$ cat src/rtl/rv32i_types.sv
// Shared RV32I pipeline types: register index, forwarding entry, select encoding.
package rv32i_types;

  // Architectural register index, used for every 5-bit register field.
  typedef logic [4:0] rv32i_reg;

  // One tracked in-flight producer in the stages after EX.
  typedef struct packed {
    logic     valid;
    rv32i_reg rd;
    logic     is_load;
  } fwd_entry_t;

  // Select value meaning "take the operand from the register file".
  localparam int FWD_SEL_REGFILE = 0;

endpackage

$ cat src/rtl/fwd_hazard_unit_if.sv
// EX-side interface of the forwarding/hazard unit.
// Optional statistics ports exist only when FWD_HAZARD_STATS_EN is defined.
//
// Flow control: this block has no valid/ready pair. ex_valid qualifies the
// EX-stage fields. advance is the pipeline's own move signal; a cycle moves
// an instruction out of EX only when advance=1 and stall=0. stall is purely
// combinational and does not look at advance.
interface fwd_hazard_unit_if #(
  parameter int NUM_SRC = 2,
  parameter int DEPTH   = 2
);
  import rv32i_types::*;

  localparam int SEL_W = $clog2(DEPTH + 1);

  logic                     advance;
  logic                     flush;
  logic                     ex_valid;
  logic [NUM_SRC*5-1:0]     ex_rs;
  rv32i_reg                 ex_rd;
  logic                     ex_wr;
  logic                     ex_is_load;
  logic                     ex_is_long;
  logic                     long_wb_valid;
  rv32i_reg                 long_wb_rd;
  logic [NUM_SRC*SEL_W-1:0] fwd_sel;
  logic                     stall;
`ifdef FWD_HAZARD_STATS_EN
  logic [31:0]              stat_stall_cycles;
  logic [31:0]              stat_fwd_count;
`endif

`ifdef FWD_HAZARD_STATS_EN
  modport master (
    output advance, flush, ex_valid, ex_rs, ex_rd, ex_wr, ex_is_load,
           ex_is_long, long_wb_valid, long_wb_rd,
    input  fwd_sel, stall, stat_stall_cycles, stat_fwd_count
  );

  modport slave (
    input  advance, flush, ex_valid, ex_rs, ex_rd, ex_wr, ex_is_load,
           ex_is_long, long_wb_valid, long_wb_rd,
    output fwd_sel, stall, stat_stall_cycles, stat_fwd_count
  );
`else
  modport master (
    output advance, flush, ex_valid, ex_rs, ex_rd, ex_wr, ex_is_load,
           ex_is_long, long_wb_valid, long_wb_rd,
    input  fwd_sel, stall
  );

  modport slave (
    input  advance, flush, ex_valid, ex_rs, ex_rd, ex_wr, ex_is_load,
           ex_is_long, long_wb_valid, long_wb_rd,
    output fwd_sel, stall
  );
`endif

endinterface

$ cat src/rtl/fwd_match.sv
// Youngest-producer priority encoder for one source operand over the
// tracked stages. Stage 1 is the youngest, so the lowest matching index wins.
module fwd_match
  import rv32i_types::*;
#(
  parameter int DEPTH = 2
) (
  input  rv32i_reg                         rs,
  input  fwd_entry_t [DEPTH:1]             entries,
  output logic [$clog2(DEPTH+1)-1:0]       sel,
  output logic                             near_load
);

  localparam int SEL_W = $clog2(DEPTH + 1);

  // Scan oldest to youngest so the youngest match overwrites; x0 never matches.
  always_comb begin
    sel       = SEL_W'(FWD_SEL_REGFILE);
    near_load = 1'b0;
    if (rs != '0) begin
      for (int k = DEPTH; k >= 1; k--) begin
        if (entries[k].valid && (entries[k].rd == rs)) begin
          sel = SEL_W'(k);
        end
      end
    end
    near_load = (sel == SEL_W'(1)) && entries[1].is_load;
  end

endmodule

$ cat src/rtl/fwd_hazard_unit.sv
// Forwarding select and hazard stall generation for the EX stage.
// Tracks DEPTH stages of in-flight destinations plus a pending scoreboard for
// long-latency (mul/div) results. Optional counters: FWD_HAZARD_STATS_EN.
module fwd_hazard_unit
  import rv32i_types::*;
#(
  parameter int NUM_SRC = 2,
  parameter int DEPTH   = 2,
  parameter int NREGS   = 32
) (
  input logic               clk,
  input logic               rst,
  fwd_hazard_unit_if.slave  bus
);

  localparam int SEL_W = $clog2(DEPTH + 1);

  fwd_entry_t [DEPTH:1]     ent;
  fwd_entry_t               ent_in;
  logic [NREGS-1:0]         pending;
  logic [NREGS-1:0]         pending_nxt;
  logic [SEL_W-1:0]         sel_raw [NUM_SRC];
  logic [NUM_SRC-1:0]       near_load;
  logic [NUM_SRC*SEL_W-1:0] fwd_sel_w;
  logic                     load_use;
  logic                     long_raw;
  logic                     long_waw;
  logic                     stall_w;
  logic                     long_set;
  logic                     long_clr;
  rv32i_reg                 rs_cur;

  for (genvar gi = 0; gi < NUM_SRC; gi++) begin : g_src
    fwd_match #(.DEPTH(DEPTH)) u_match (
      .rs        (bus.ex_rs[5*gi +: 5]),
      .entries   (ent),
      .sel       (sel_raw[gi]),
      .near_load (near_load[gi])
    );
  end

  // Forward selects are only meaningful for a real EX instruction.
  always_comb begin
    fwd_sel_w = '0;
    for (int i = 0; i < NUM_SRC; i++) begin
      fwd_sel_w[i*SEL_W +: SEL_W] = bus.ex_valid ? sel_raw[i] : '0;
    end
  end

  // Load-use, long-op RAW and long-op WAW hazards combine into one stall.
  always_comb begin
    rs_cur   = '0;
    long_raw = 1'b0;
    load_use = |near_load;
    for (int i = 0; i < NUM_SRC; i++) begin
      rs_cur = bus.ex_rs[5*i +: 5];
      if ((rs_cur != '0) && pending[rs_cur]) begin
        long_raw = 1'b1;
      end
    end
    long_raw = long_raw && bus.ex_valid;
    long_waw = bus.ex_valid && (bus.ex_wr || bus.ex_is_long) &&
               (bus.ex_rd != '0) && pending[bus.ex_rd];
    stall_w  = load_use || long_raw || long_waw;
  end

  assign bus.fwd_sel = fwd_sel_w;
  assign bus.stall   = stall_w;

  // New stage-1 entry; a stalled, long or non-writing EX becomes a bubble.
  always_comb begin
    ent_in         = '0;
    ent_in.valid   = bus.ex_valid && bus.ex_wr && !bus.ex_is_long &&
                     !stall_w && (bus.ex_rd != '0);
    ent_in.rd      = bus.ex_rd;
    ent_in.is_load = bus.ex_is_load;
  end

  // Shadow pipeline: flush clears, advance shifts, otherwise hold.
  always_ff @(posedge clk) begin
    if (rst) begin
      ent <= '0;
    end else if (bus.flush) begin
      ent <= '0;
    end else if (bus.advance) begin
      ent[1] <= ent_in;
      for (int k = 2; k <= DEPTH; k++) begin
        ent[k] <= ent[k-1];
      end
    end
  end

  // Scoreboard next state: writeback clear first, then issue set wins.
  always_comb begin
    long_clr    = bus.long_wb_valid && (bus.long_wb_rd != '0);
    long_set    = bus.ex_valid && bus.ex_is_long && !stall_w && bus.advance &&
                  !bus.flush && (bus.ex_rd != '0);
    pending_nxt = pending;
    if (long_clr) begin
      pending_nxt[bus.long_wb_rd] = 1'b0;
    end
    if (long_set) begin
      pending_nxt[bus.ex_rd] = 1'b1;
    end
  end

  // Scoreboard register; updates every cycle and is untouched by flush.
  always_ff @(posedge clk) begin
    if (rst) begin
      pending <= '0;
    end else begin
      pending <= pending_nxt;
    end
  end

`ifdef FWD_HAZARD_STATS_EN
  logic [31:0] stall_cnt;
  logic [31:0] fwd_cnt;
  logic [31:0] fwd_inc;
  logic [32:0] fwd_sum;

  // Number of sources forwarded this cycle and the widened running sum.
  always_comb begin
    fwd_inc = '0;
    for (int i = 0; i < NUM_SRC; i++) begin
      if (fwd_sel_w[i*SEL_W +: SEL_W] != '0) begin
        fwd_inc = fwd_inc + 32'd1;
      end
    end
    fwd_sum = {1'b0, fwd_cnt} + {1'b0, fwd_inc};
  end

  // Saturating event counters.
  always_ff @(posedge clk) begin
    if (rst) begin
      stall_cnt <= '0;
      fwd_cnt   <= '0;
    end else begin
      if (stall_w && bus.advance && bus.ex_valid && (stall_cnt != '1)) begin
        stall_cnt <= stall_cnt + 32'd1;
      end
      if (bus.advance && !stall_w && bus.ex_valid) begin
        fwd_cnt <= fwd_sum[32] ? '1 : fwd_sum[31:0];
      end
    end
  end

  assign bus.stat_stall_cycles = stall_cnt;
  assign bus.stat_fwd_count    = fwd_cnt;
`endif

endmodule

$ cat src/flat_wrapper.sv
// flat-port wrapper written by rule: the top's interface ports become plain ports
module fwd_hazard_unit_flat import rv32i_types::*;
#(
  parameter int NUM_SRC = 2,
  parameter int DEPTH   = 2,
  parameter int NREGS   = 32
)
  (clk, rst, bus_advance, bus_flush, bus_ex_valid, bus_ex_rs, bus_ex_rd, bus_ex_wr, bus_ex_is_load, bus_ex_is_long, bus_long_wb_valid, bus_long_wb_rd, bus_fwd_sel, bus_stall);
  fwd_hazard_unit_if #(.NUM_SRC(NUM_SRC), .DEPTH(DEPTH)) bus_i ();
  input logic clk;
  input logic rst;
  input wire logic [$bits(bus_i.advance)-1:0] bus_advance;
  input wire logic [$bits(bus_i.flush)-1:0] bus_flush;
  input wire logic [$bits(bus_i.ex_valid)-1:0] bus_ex_valid;
  input wire logic [$bits(bus_i.ex_rs)-1:0] bus_ex_rs;
  input wire logic [$bits(bus_i.ex_rd)-1:0] bus_ex_rd;
  input wire logic [$bits(bus_i.ex_wr)-1:0] bus_ex_wr;
  input wire logic [$bits(bus_i.ex_is_load)-1:0] bus_ex_is_load;
  input wire logic [$bits(bus_i.ex_is_long)-1:0] bus_ex_is_long;
  input wire logic [$bits(bus_i.long_wb_valid)-1:0] bus_long_wb_valid;
  input wire logic [$bits(bus_i.long_wb_rd)-1:0] bus_long_wb_rd;
  output wire logic [$bits(bus_i.fwd_sel)-1:0] bus_fwd_sel;
  output wire logic [$bits(bus_i.stall)-1:0] bus_stall;
  assign bus_i.advance = bus_advance;
  assign bus_i.flush = bus_flush;
  assign bus_i.ex_valid = bus_ex_valid;
  assign bus_i.ex_rs = bus_ex_rs;
  assign bus_i.ex_rd = bus_ex_rd;
  assign bus_i.ex_wr = bus_ex_wr;
  assign bus_i.ex_is_load = bus_ex_is_load;
  assign bus_i.ex_is_long = bus_ex_is_long;
  assign bus_i.long_wb_valid = bus_long_wb_valid;
  assign bus_i.long_wb_rd = bus_long_wb_rd;
  assign bus_fwd_sel = bus_i.fwd_sel;
  assign bus_stall = bus_i.stall;
  fwd_hazard_unit #(.NUM_SRC(NUM_SRC), .DEPTH(DEPTH), .NREGS(NREGS)) u_core (.clk(clk), .rst(rst), .bus(bus_i));
endmodule
$ cat config.mk
export PLATFORM = ihp-sg13g2
export DESIGN_NAME = fwd_hazard_unit_flat
export DESIGN_NICKNAME = d
export VERILOG_FILES = /design/src/rtl/rv32i_types.sv /design/src/rtl/fwd_hazard_unit_if.sv /design/src/rtl/fwd_match.sv /design/src/rtl/fwd_hazard_unit.sv /design/src/flat_wrapper.sv
export SDC_FILE = /design/constraint.sdc
export NUM_CORES = 1
export LEC_CHECK = 0
export BUFFER_PORTS_ARGS = -buffer_cell sg13g2_buf_2
export CORE_ASPECT_RATIO = 1.75
export CORE_MARGIN = 24
export CORE_UTILIZATION = 61
export CTS_CLUSTER_SIZE = 5
export DETAILED_ROUTE_END_ITERATION = 8
export PLACE_DENSITY = 0.86
export SETUP_SLACK_MARGIN = 0.15
export SYNTH_ARGS = -nofsm -noshare
export SYNTH_HDL_FRONTEND = slang
export SYNTH_HIERARCHICAL = 1
export SYNTH_SLANG_ARGS = --single-unit
$ cat constraint.sdc
create_clock -name clk -period 1.5 [get_ports clk]
set_input_delay 0.075 -clock clk [delete_from_list [all_inputs] [get_ports clk]]
set_output_delay 0.075 -clock clk [all_outputs]
set_load 0.01 [all_outputs]
======== Word level (Yosys, flattened, before mapping) ========
Index checks and enable logic that the tools add are counted.
Widths: inputs -> output; s select.
word-level totals
  register bits ........................... 45
  latch bits .............................. 0
  bits in writable memories ............... 0
  ROM bits ................................ 0
  input bits .............................. 29
  word-level logic and storage cells ...... 79
  memories kept ........................... 0
operators by class
  $add $sub $neg .......................... 0
  $mul .................................... 0
  divide/modulo/power cells ............... 0
  magnitude comparators ................... 6
  equal/unequal tests ..................... 6
  shift-type cells ........................ 0
  multiplexer cells ....................... 22
  bitwise gates (word level) .............. 3
  reductions and logical operators ........ 36
operator list
  operator            count
  $mux 32             2
  $and 32x32->32      1
  $not 32->32         1
  $or 32x32->32       1
  $logic_and 1x1->1   24
  $lt 5x6->1 const B  4
  $eq 5x5->1          4
  $reduce_bool 5->1   4
  $mux 2              8
  $bmux 1 s5          3
  $demux 1 s5         2
  $ge 5x1->1 const B  2
  $mux 1              7
  $eq 2x1->1 const B  2
  $reduce_or 2->1     2
  $logic_not 1->1     3
  $logic_or 1x1->1    3

======== Logic depth before layout (Yosys ltp) ========
Gate-level depths: netlist of run 1.
  depth in word-level cells ............... 16
  mapped depth ............................ 11

======== Hierarchy ========
Netlist of run 1, hierarchy kept.
modules (own cells, without submodules)
  module           instances  cells each  area each (um^2)  sequential area each (um^2)
  fwd_hazard_unit  1          412         6176.1            2204.5
  fwd_match        2          20          248.6             0.0

======== Least setup slack after synthesis of run 1 ========
Ideal clock, no wire load.
  kind .................................... input port to flip-flop
  from .................................... input bus_ex_rs[7]
  to ...................................... register u_core.pending[29]
  setup time .............................. 130 ps
  arrival time ............................ 1145 ps
  required time ........................... 1370 ps
  setup slack ............................. 225 ps
  cell stages on the path ................. 10
  path buffers ............................ 3
  cell sequence ........................... buf_2 -> mux4_1 -> nand4_1 -> nand3_1 -> or4_1 -> nand2_1 -> nand3_1 -> buf_4 -> buf_8 -> o21ai_1
between the ends
  longest elaborated chain between the ends .. 16
ends and longest elaborated chain
  element                            line                    source
  start: declaration                 flat_wrapper.sv:15      input wire logic [$bits(bus_i.ex_rs)-1:0] bus_ex_rs;
  $eq 5x5->1                         fwd_match.sv:22         if (entries[k].valid && (entries[k].rd == rs)) begin
  $logic_and 1x1->1                  fwd_match.sv:22
  $mux 2 (2 in series)               fwd_match.sv:22
  $mux 2                             fwd_match.sv:20         if (rs != '0) begin
  $eq 2x1->1                         fwd_match.sv:27         near_load = (sel == SEL_W'(1)) && entries[1].is_load;
  $logic_and 1x1->1                  fwd_match.sv:27
  $reduce_or 2->1                    fwd_hazard_unit.sv:54   load_use = |near_load;
  $logic_or 1x1->1 * (2 in series)   fwd_hazard_unit.sv:64   stall_w = load_use || long_raw || long_waw;
  $logic_not 1->1 *                  fwd_hazard_unit.sv:96   long_set = bus.ex_valid && bus.ex_is_long && !stall_w && bus.advance &&
  $logic_and 1x1->1 * (3 in series)  fwd_hazard_unit.sv:96
  $logic_and 1x1->1 *                fwd_hazard_unit.sv:97   !bus.flush && (bus.ex_rd != '0);
  $mux 32 *                          fwd_hazard_unit.sv:102  if (long_set) begin
  end signal: assignment             fwd_hazard_unit.sv:112  pending <= pending_nxt;
  end: declaration                   fwd_hazard_unit.sv:20   logic [NREGS-1:0] pending;
Mark *: on every way between the ends. The rest lies on a longest branch, timed or not. The select of a mux whose other input is x is not followed.
A chain may end at the register's enable or synchronous reset.

======== Worst setup path in the final report of run 1 ========
  from .................................... register u_core.pending[10]
  to ...................................... register u_core.pending[16]
between the ends
  longest elaborated chain between the ends .. 14
ends and longest elaborated chain
  element                            line                    source
  $bmux 1 s5                         fwd_hazard_unit.sv:57   if ((rs_cur != '0) && pending[rs_cur]) begin
  $mux 1 (not written as such)       fwd_hazard_unit.sv:57
  $logic_and 1x1->1                  fwd_hazard_unit.sv:57
  $mux 1 (2 in series)               fwd_hazard_unit.sv:57
  $logic_and 1x1->1                  fwd_hazard_unit.sv:61   long_raw = long_raw && bus.ex_valid;
  $logic_or 1x1->1                   fwd_hazard_unit.sv:64
  $logic_or 1x1->1 *                 fwd_hazard_unit.sv:64
  $logic_not 1->1 *                  fwd_hazard_unit.sv:96
  $logic_and 1x1->1 * (3 in series)  fwd_hazard_unit.sv:96
  $logic_and 1x1->1 *                fwd_hazard_unit.sv:97
  $mux 32 *                          fwd_hazard_unit.sv:102
Marked as above.

==> results of run 1 <==
[power breakdown]
group          switching [mW]  internal [mW]  total, mW
combinational           0.212          0.199      0.411
clock                   0.275          0.228      0.503
sequential            0.00597           1.59       1.60
[worst max-delay path, stage by stage, from the launching register on]
cell and delay (ns):
dfrbpq_2 0.21, mux4_1 0.20, nor2b_1 0.07, or3_1 0.11, a21oi_2 0.06, nor4_2 0.16, buf_1 0.10, nand3_1 0.12
buf_8 0.14, buf_16 0.08, o21ai_1 0.09
[per-stage QoR]
step / instances / setup TNS (ns) / hold WS [ns]
final: 583 / 0 / 0.0198
after global routing: 583 / -0.944 / 0.0112
after CTS: 577 / 0 / 0.00905
after detailed placement: 549 / 0 / 0.265
after global placement: 549 / 0 / 0.256
after floorplan: 491 / 0 / 0.182
[placed cells by master, fill, tap and decap left out, types with 3 or more instances in the layout]
cell / count
buf_4: 10
nand3b_1: 7
dfrbpq_1: 33
nor4_1: 5
mux2_1: 18
xnor2_1: 16
nor3_1: 11
tiehi: 44
o21ai_1: 66
mux4_1: 11
xor2_1: 4
nand2_1: 25
and2_1: 10
a221oi_1: 3
a22oi_1: 3
nand3_1: 45
nand4_1: 19
dfrbpq_2: 11
inv_1: 14
buf_16: 3
buf_1: 57
nand2b_1: 17
buf_8: 8
nor3_2: 3
nor2_1: 9
buf_2: 47
nor2b_1: 52
a21oi_1: 16
[worst paths after layout]
kind                        end  slack (ns)  depth (start not counted)
max          u_core/pending[16]        0.01                         10
min reg2reg      u_core/ent[13]        0.33                          2
min               u_core/ent[0]        0.02                          3
max reg2reg  u_core/pending[16]        0.01                         10
[metal layers]
metal | GRT usage, % | part of all wire, % | up-vias
Metal2 | 27.2 | 49 | 1798
Metal5 | 0 | 0.18 | -
Metal3 | 10.8 | 33 | 364
Metal4 | 3.64 | 18 | 7
Metal1 | - | - | 1865
[timing repair]
| action | in CTS | in global routing |
|---|---|---|
| pin swaps | 40 | 8 |
| resized for setup | 23 | 9 |
| endpoints found under the hold margin | 0 | 0 |
| setup buffers | 15 | 6 |
| setup endpoints to repair | 33 | 33 |
[sequential cells by signal (all words and copies together) (netlist names)]
name	flops
u_core/ent	13
u_core/pending	31
[area by class of cell]
cell class	count	share of cell area [%]
multi-input cells	356	50.4
flip-flops and latches	44	27.8
repair buffers	116	15.1
clock inverters	4	0.278
clock buffers	9	1.67
tie cells	44	4.08
inverters	10	0.695
==> metrics.csv, run 1 <==
stage,metric,value,unit
die,dieHeight,186,um
routing,metal4RoutedLength,2970,um
routing,wl_metal3,5470,um
timing,grt_setup_unrepaired,true,
layout,syn2layout_area_growth,18.6,%
worst_setup_path,critPathLaunchType,flop,
die,chipWidth,127,um
clock_tree,insertion_delay,0.24,ns
routing,first_pass_iters,5,
clock_tree,cts-root-buf,buf_4,
clock_tree,cts_buffer_depth,2,
place,io_buffer_count,33,
job,maxCapViolCount,0,
pwr,peakVddDrop,4.38,mV
worst_setup_path,cp-startpoint,u_core/pending[10],
timing,drv_fanout,0,
worst_setup_path,endpoint_kind,flop,
routing,drt_iter0_drc,403,
layout,antenna_cells,0,
layout,stdcell_area,7830,um^2
place,dp_hpwl,12600,um
timing,fin_worst_skew,0.00645,ns
clock_tree,cts_buffers,9,
layout,n_fill_cell,466,
timing,final.period_utilization,99.0,%
die,row_count,35,
die,dieArea,23500,um^2
layout,multiInputGateArea,3950,um^2
yosys,synthesis.instances,448,
grt,grt_pass1_wl,25000,um
grt,overflow,0,
routing,detail-route-antenna-nets,0,
min_path,hp-class,in -> reg,
die,taps,0,
layout,fin_util,75.6,%
layout,nets,610,
yosys,yosysWarnings,6,
clock_tree,cts_tree,done,
routing,wl_per_cell,28.4,um
yosys,avgSynthCellArea,14.7,um^2
layout,drive_gt1_share,15.3,%
routing,wirelength,16500,um
routing,vias,4034,
worst_setup_path,crit_fanout,6,
timing,worstMarginPinSlew,0.325,ns
timing,setup_viol,0,
timing,finalCriticalPeriod,1.49,ns
clock_tree,holdBufCountCts,0,
routing,drc,0,
timing,slew_violations,0,
timing,relSlewSlack,87.0,%
min_path,hp-start,bus_ex_is_load,
layout,regArea,2180,um^2
timing,finalHoldViolCount,0,
place,gp_congestion,0.541,
worst_setup_path,path_class,reg -> reg,
grt,grt_pass1_vias,3650,
pwr,power_leakage,202,nW
grt,antenna_found_initial,0,
timing,worst_slack,0.0146,ns
die,start_util,63.8,%
routing,vias_per_cell,6.92,
pwr,p_total,2.51,mW
routing,wl_metal2,8060,um
timing,clock.fmax,0.673,GHz
worst_setup_path,rr_startpoint,u_core/pending[10],
pwr,p_per_area,321,nW/um^2
die,core_area,10400,um^2
yosys,synth_area,6600,um^2
worst_setup_path,critPathRequiredTime,1.60,ns
clock_tree,cts.sinks,44,
die,io_pins,34,
clock_tree,htree_levels,3,
worst_setup_path,arrival,1.59,ns
grt,grtUsageTotal,9.78,%
grt,grt_start_max_net_pins,9,
place,post-place-ws,0.00164,ns
clock_tree,clk_pin_slew_worst_paths,0.05,ns
place,dpl_cell_area,7320,um^2
outcome,outcome,finished clean,
(Power assumes the default switching activity.)
==> run 2, diff against run 1 <==
- BUFFER_PORTS_ARGS: -buffer_cell sg13g2_buf_2 -> default
- CORE_UTILIZATION: 61 -> 62
- DONT_BUFFER_PORTS: default -> 1
- PLACE_DENSITY: 0.86 -> 0.8
==> run 2 against run 1 <==
The flow now finishes with violations (negative hold slack, negative setup slack); critical endpoint is now u_core/pending[20]; non-clock buffer count decreased by 56; worst setup slack got worse by 0.098 ns; combinational power decreased by 30%; first-iteration DRC count increased by 21%; global-route usage decreased by 0.26 points.
==> metrics.csv, run 2 (synthesis results as in run 1) <==
stage,metric,value,unit,change
routing,vias_per_cell,7.40,,+6.9%
routing,detail-route-antenna-nets,0,,unchanged
timing,worstMarginPinSlew,0.512,ns,+0.188 ns
pwr,p_switching,0.432,mW,-12%
routing,first_pass_iters,5,,unchanged
worst_setup_path,path_class,reg -> reg,,
pwr,swShare,18.0,%,-1.6 points
timing,final.period_utilization,106,%,+6.6 points
worst_setup_path,rr_startpoint,u_core/pending[3],,
layout,syn2layout_area_growth,11.1,%,
layout,n_fill_cell,516,,+11%
job,maxCapViolCount,0,,unchanged
timing,grt_setup_unrepaired,true,,
layout,layout_commonest_cell,o21ai_1,,
place,dp_hpwl,11600,um,-8.4%
grt,gr-max-usage-layer,Metal2,,
grt,antenna_found_initial,0,,unchanged
layout,reg_top3,"u_core/pending (31), u_core/ent (13)",,
clock_tree,cts-root-buf,buf_4,,
routing,wirelength,16300,um,-1.3%
grt,grt_start_max_net_pins,26,,+17
timing,fin_worst_skew,0.00707,ns,+0.000619 ns
routing,drt_iter0_drc,487,,+21%
layout,largest_reg_flops,31,,unchanged
die,taps,0,,unchanged
layout,nets,554,,-9.2%
place,gp_congestion,0.529,,-2.1%
clock_tree,insertion_delay,0.23,ns,about the same
timing,relSlewSlack,79.6,%,-7.5 points
die,io_pins,34,,unchanged
pwr,power_leakage,217,nW,+7.3%
timing,finalHoldViolCount,11,,+11
worst_setup_path,cp-startpoint,u_core/pending[3],,
worst_setup_path,r2r-end,u_core/pending[20],,
pwr,peakVddDrop,4.11,mV,-6.1%
pwr,power_frac_seq,66.3,%,+2.7 points
grt,groute.layer.metal3.usage,11.0,%,+0.23 points
worst_setup_path,r2r_cells,10,,unchanged
worst_setup_path,reg2reg_slack,-0.08,ns,-0.10 ns
die,chipWidth,126,um,-0.51%
timing,slew_violations,0,,unchanged
grt,grtUsageTotal,9.53,%,-0.26 points
timing,setup_viol,29,,+29
pwr,clkPwrFrac,21.7,%,+1.7 points
layout,largest-register,u_core/pending,,
worst_setup_path,arrival,1.68,ns,+0.09 ns
die,start_util,64.1,%,+0.39 points
routing,vias,3898,,-3.4%
worst_setup_path,worstSetupEndpoint,u_core/pending[20],,
grt,grtUsagemetal2,27.9,%,+0.73 points
grt,grt_pass1_vias,3396,,-7.0%
clock_tree,cts.sinks,44,,unchanged
timing,worst_slack,-0.0838,ns,-0.0984 ns
place,io_buffer_count,0,,-100%
die,core_area,10300,um^2,-0.61%
layout,fin_util,71.3,%,-4.4 points
routing,drc,0,,unchanged
die,dieArea,23200,um^2,-1.1%
worst_setup_path,critPathRequiredTime,1.59,ns,about the same
timing,drv_fanout,0,,unchanged
routing,wl_per_cell,31.0,um,+9.2%
outcome,outcome,finished with violations,,
timing,tns,-1.86,ns,-1.86 ns
clock_tree,cts_buffers,9,,unchanged
layout,antenna_cells,0,,unchanged
worst_setup_path,endpoint_kind,flop,,
grt,overflow,0,,unchanged
pwr,p_comb_share,12.0,%,-4.4 points
die,dieHeight,184,um,-0.60%
pwr,p_int,1.98,mW,-2.2%
clock_tree,clk_pin_slew_worst_paths,0.05,ns,about the same
outcome,violations,"negative hold slack, negative setup slack",,
clock_tree,cts_tree,done,,
layout,layout_common_cells,"o21ai_1 (66), nor2b_1 (52), nand3_1 (45), tiehi (44), buf_1 (34)",,
timing,clock.fmax,0.631,GHz,-6.2%
layout,drive_gt1_share,7.40,%,-7.9 points
pwr,p_per_area,329,nW/um^2,+2.4%
clock_tree,htree_levels,3,,unchanged
clock_tree,cts_buffer_depth,2,,unchanged
worst_setup_path,crit_fanout,8,,+2
die,row_count,35,,unchanged
worst_setup_path,critPathLaunchType,flop,,
grt,metal4_usage,1.39,%,-2.3 points
timing,hold_slack,-0.0110,ns,-0.0308 ns
grt,grt_pass1_wl,24200,um,-3.2%
min_path,hp-class,in -> reg,,
timing,finalCriticalPeriod,1.58,ns,+0.0984 ns
run 2: cell types whose count changed in the layout (fill, tap and decap cells not counted), sizes merged:
cell,before,now
buf,125,54
dlygate4sd3,0,15
run 2: how the worst min path moves through the flow:
stage	end	cells after the start	start	slack, ns
final	u_core/pending[30]	3	rst	-0.01
after global routing	u_core/ent[6]	3	bus_ex_is_long	0.004
after CTS	u_core/pending[30]	3	rst	0.004
after detailed placement	u_core/ent[3]	2	bus_advance	0.20
after global placement	u_core/ent[0]	2	bus_ex_is_load	0.19
after floorplan	u_core/ent[0]	2	bus_ex_is_load	0.18
run 2: power groups by stage:
stage | clock network [mW] | logic (mW) | registers, mW
floorplan | 0 | 0.243 | 1.62
detailed placement | 0 | 0.208 | 1.62
global placement | 0 | 0.204 | 1.62
finish | 0.522 | 0.289 | 1.60
CTS | 0.521 | 0.258 | 1.60
global route | 0.569 | 0.305 | 1.60
run 2: critical path, cell delays in order (launching register included):
cell      delay [ns]
dfrbpq_2        0.20
mux2_1          0.11
a221oi_1        0.14
or3_1           0.14
a21oi_2         0.07
nor4_2          0.21
buf_1           0.12
nand3_1         0.13
buf_8           0.14
buf_8           0.08
o21ai_1         0.09
run 2: through the flow:
step                      setup WS [ns]  instances  cell area, um^2  power, mW
after floorplan                   0.225        491             6910       1.86
after global placement           0.0897        479             6650       1.82
after detailed placement         0.0819        479             6650       1.83
after CTS                        0.0222        519             7200       2.38
after global routing             -0.171        527             7330       2.47
final                           -0.0838        527             7330       2.41
run 2: area by class of cell:
| type | instances | area, um^2 | area share, % |
|---|---|---|---|
| inverter | 10 | 54.4 | 0.743 |
| timing repair buffer | 60 | 686 | 9.36 |
| sequential | 44 | 2180 | 29.7 |
| multi-input combinational | 356 | 3940 | 53.8 |
| clock buffer | 9 | 131 | 1.78 |
| clock inverter | 4 | 21.8 | 0.297 |
| tie | 44 | 319 | 4.36 |
run 2: per-layer routing:
metal   wire length (um)  vias to the layer above
Metal5                 0                        -
Metal1                 -                     1749
Metal2              8500                     1821
Metal3              5610                      326
Metal4              2210                        2
run 2: repair_timing:
item,CTS,global route
setup buffers,12,3
endpoints found under the setup margin,31,33
hold endpoints to repair,27,0
pin swaps,17,31
gates resized for setup,19,9
hold buffers,15,0
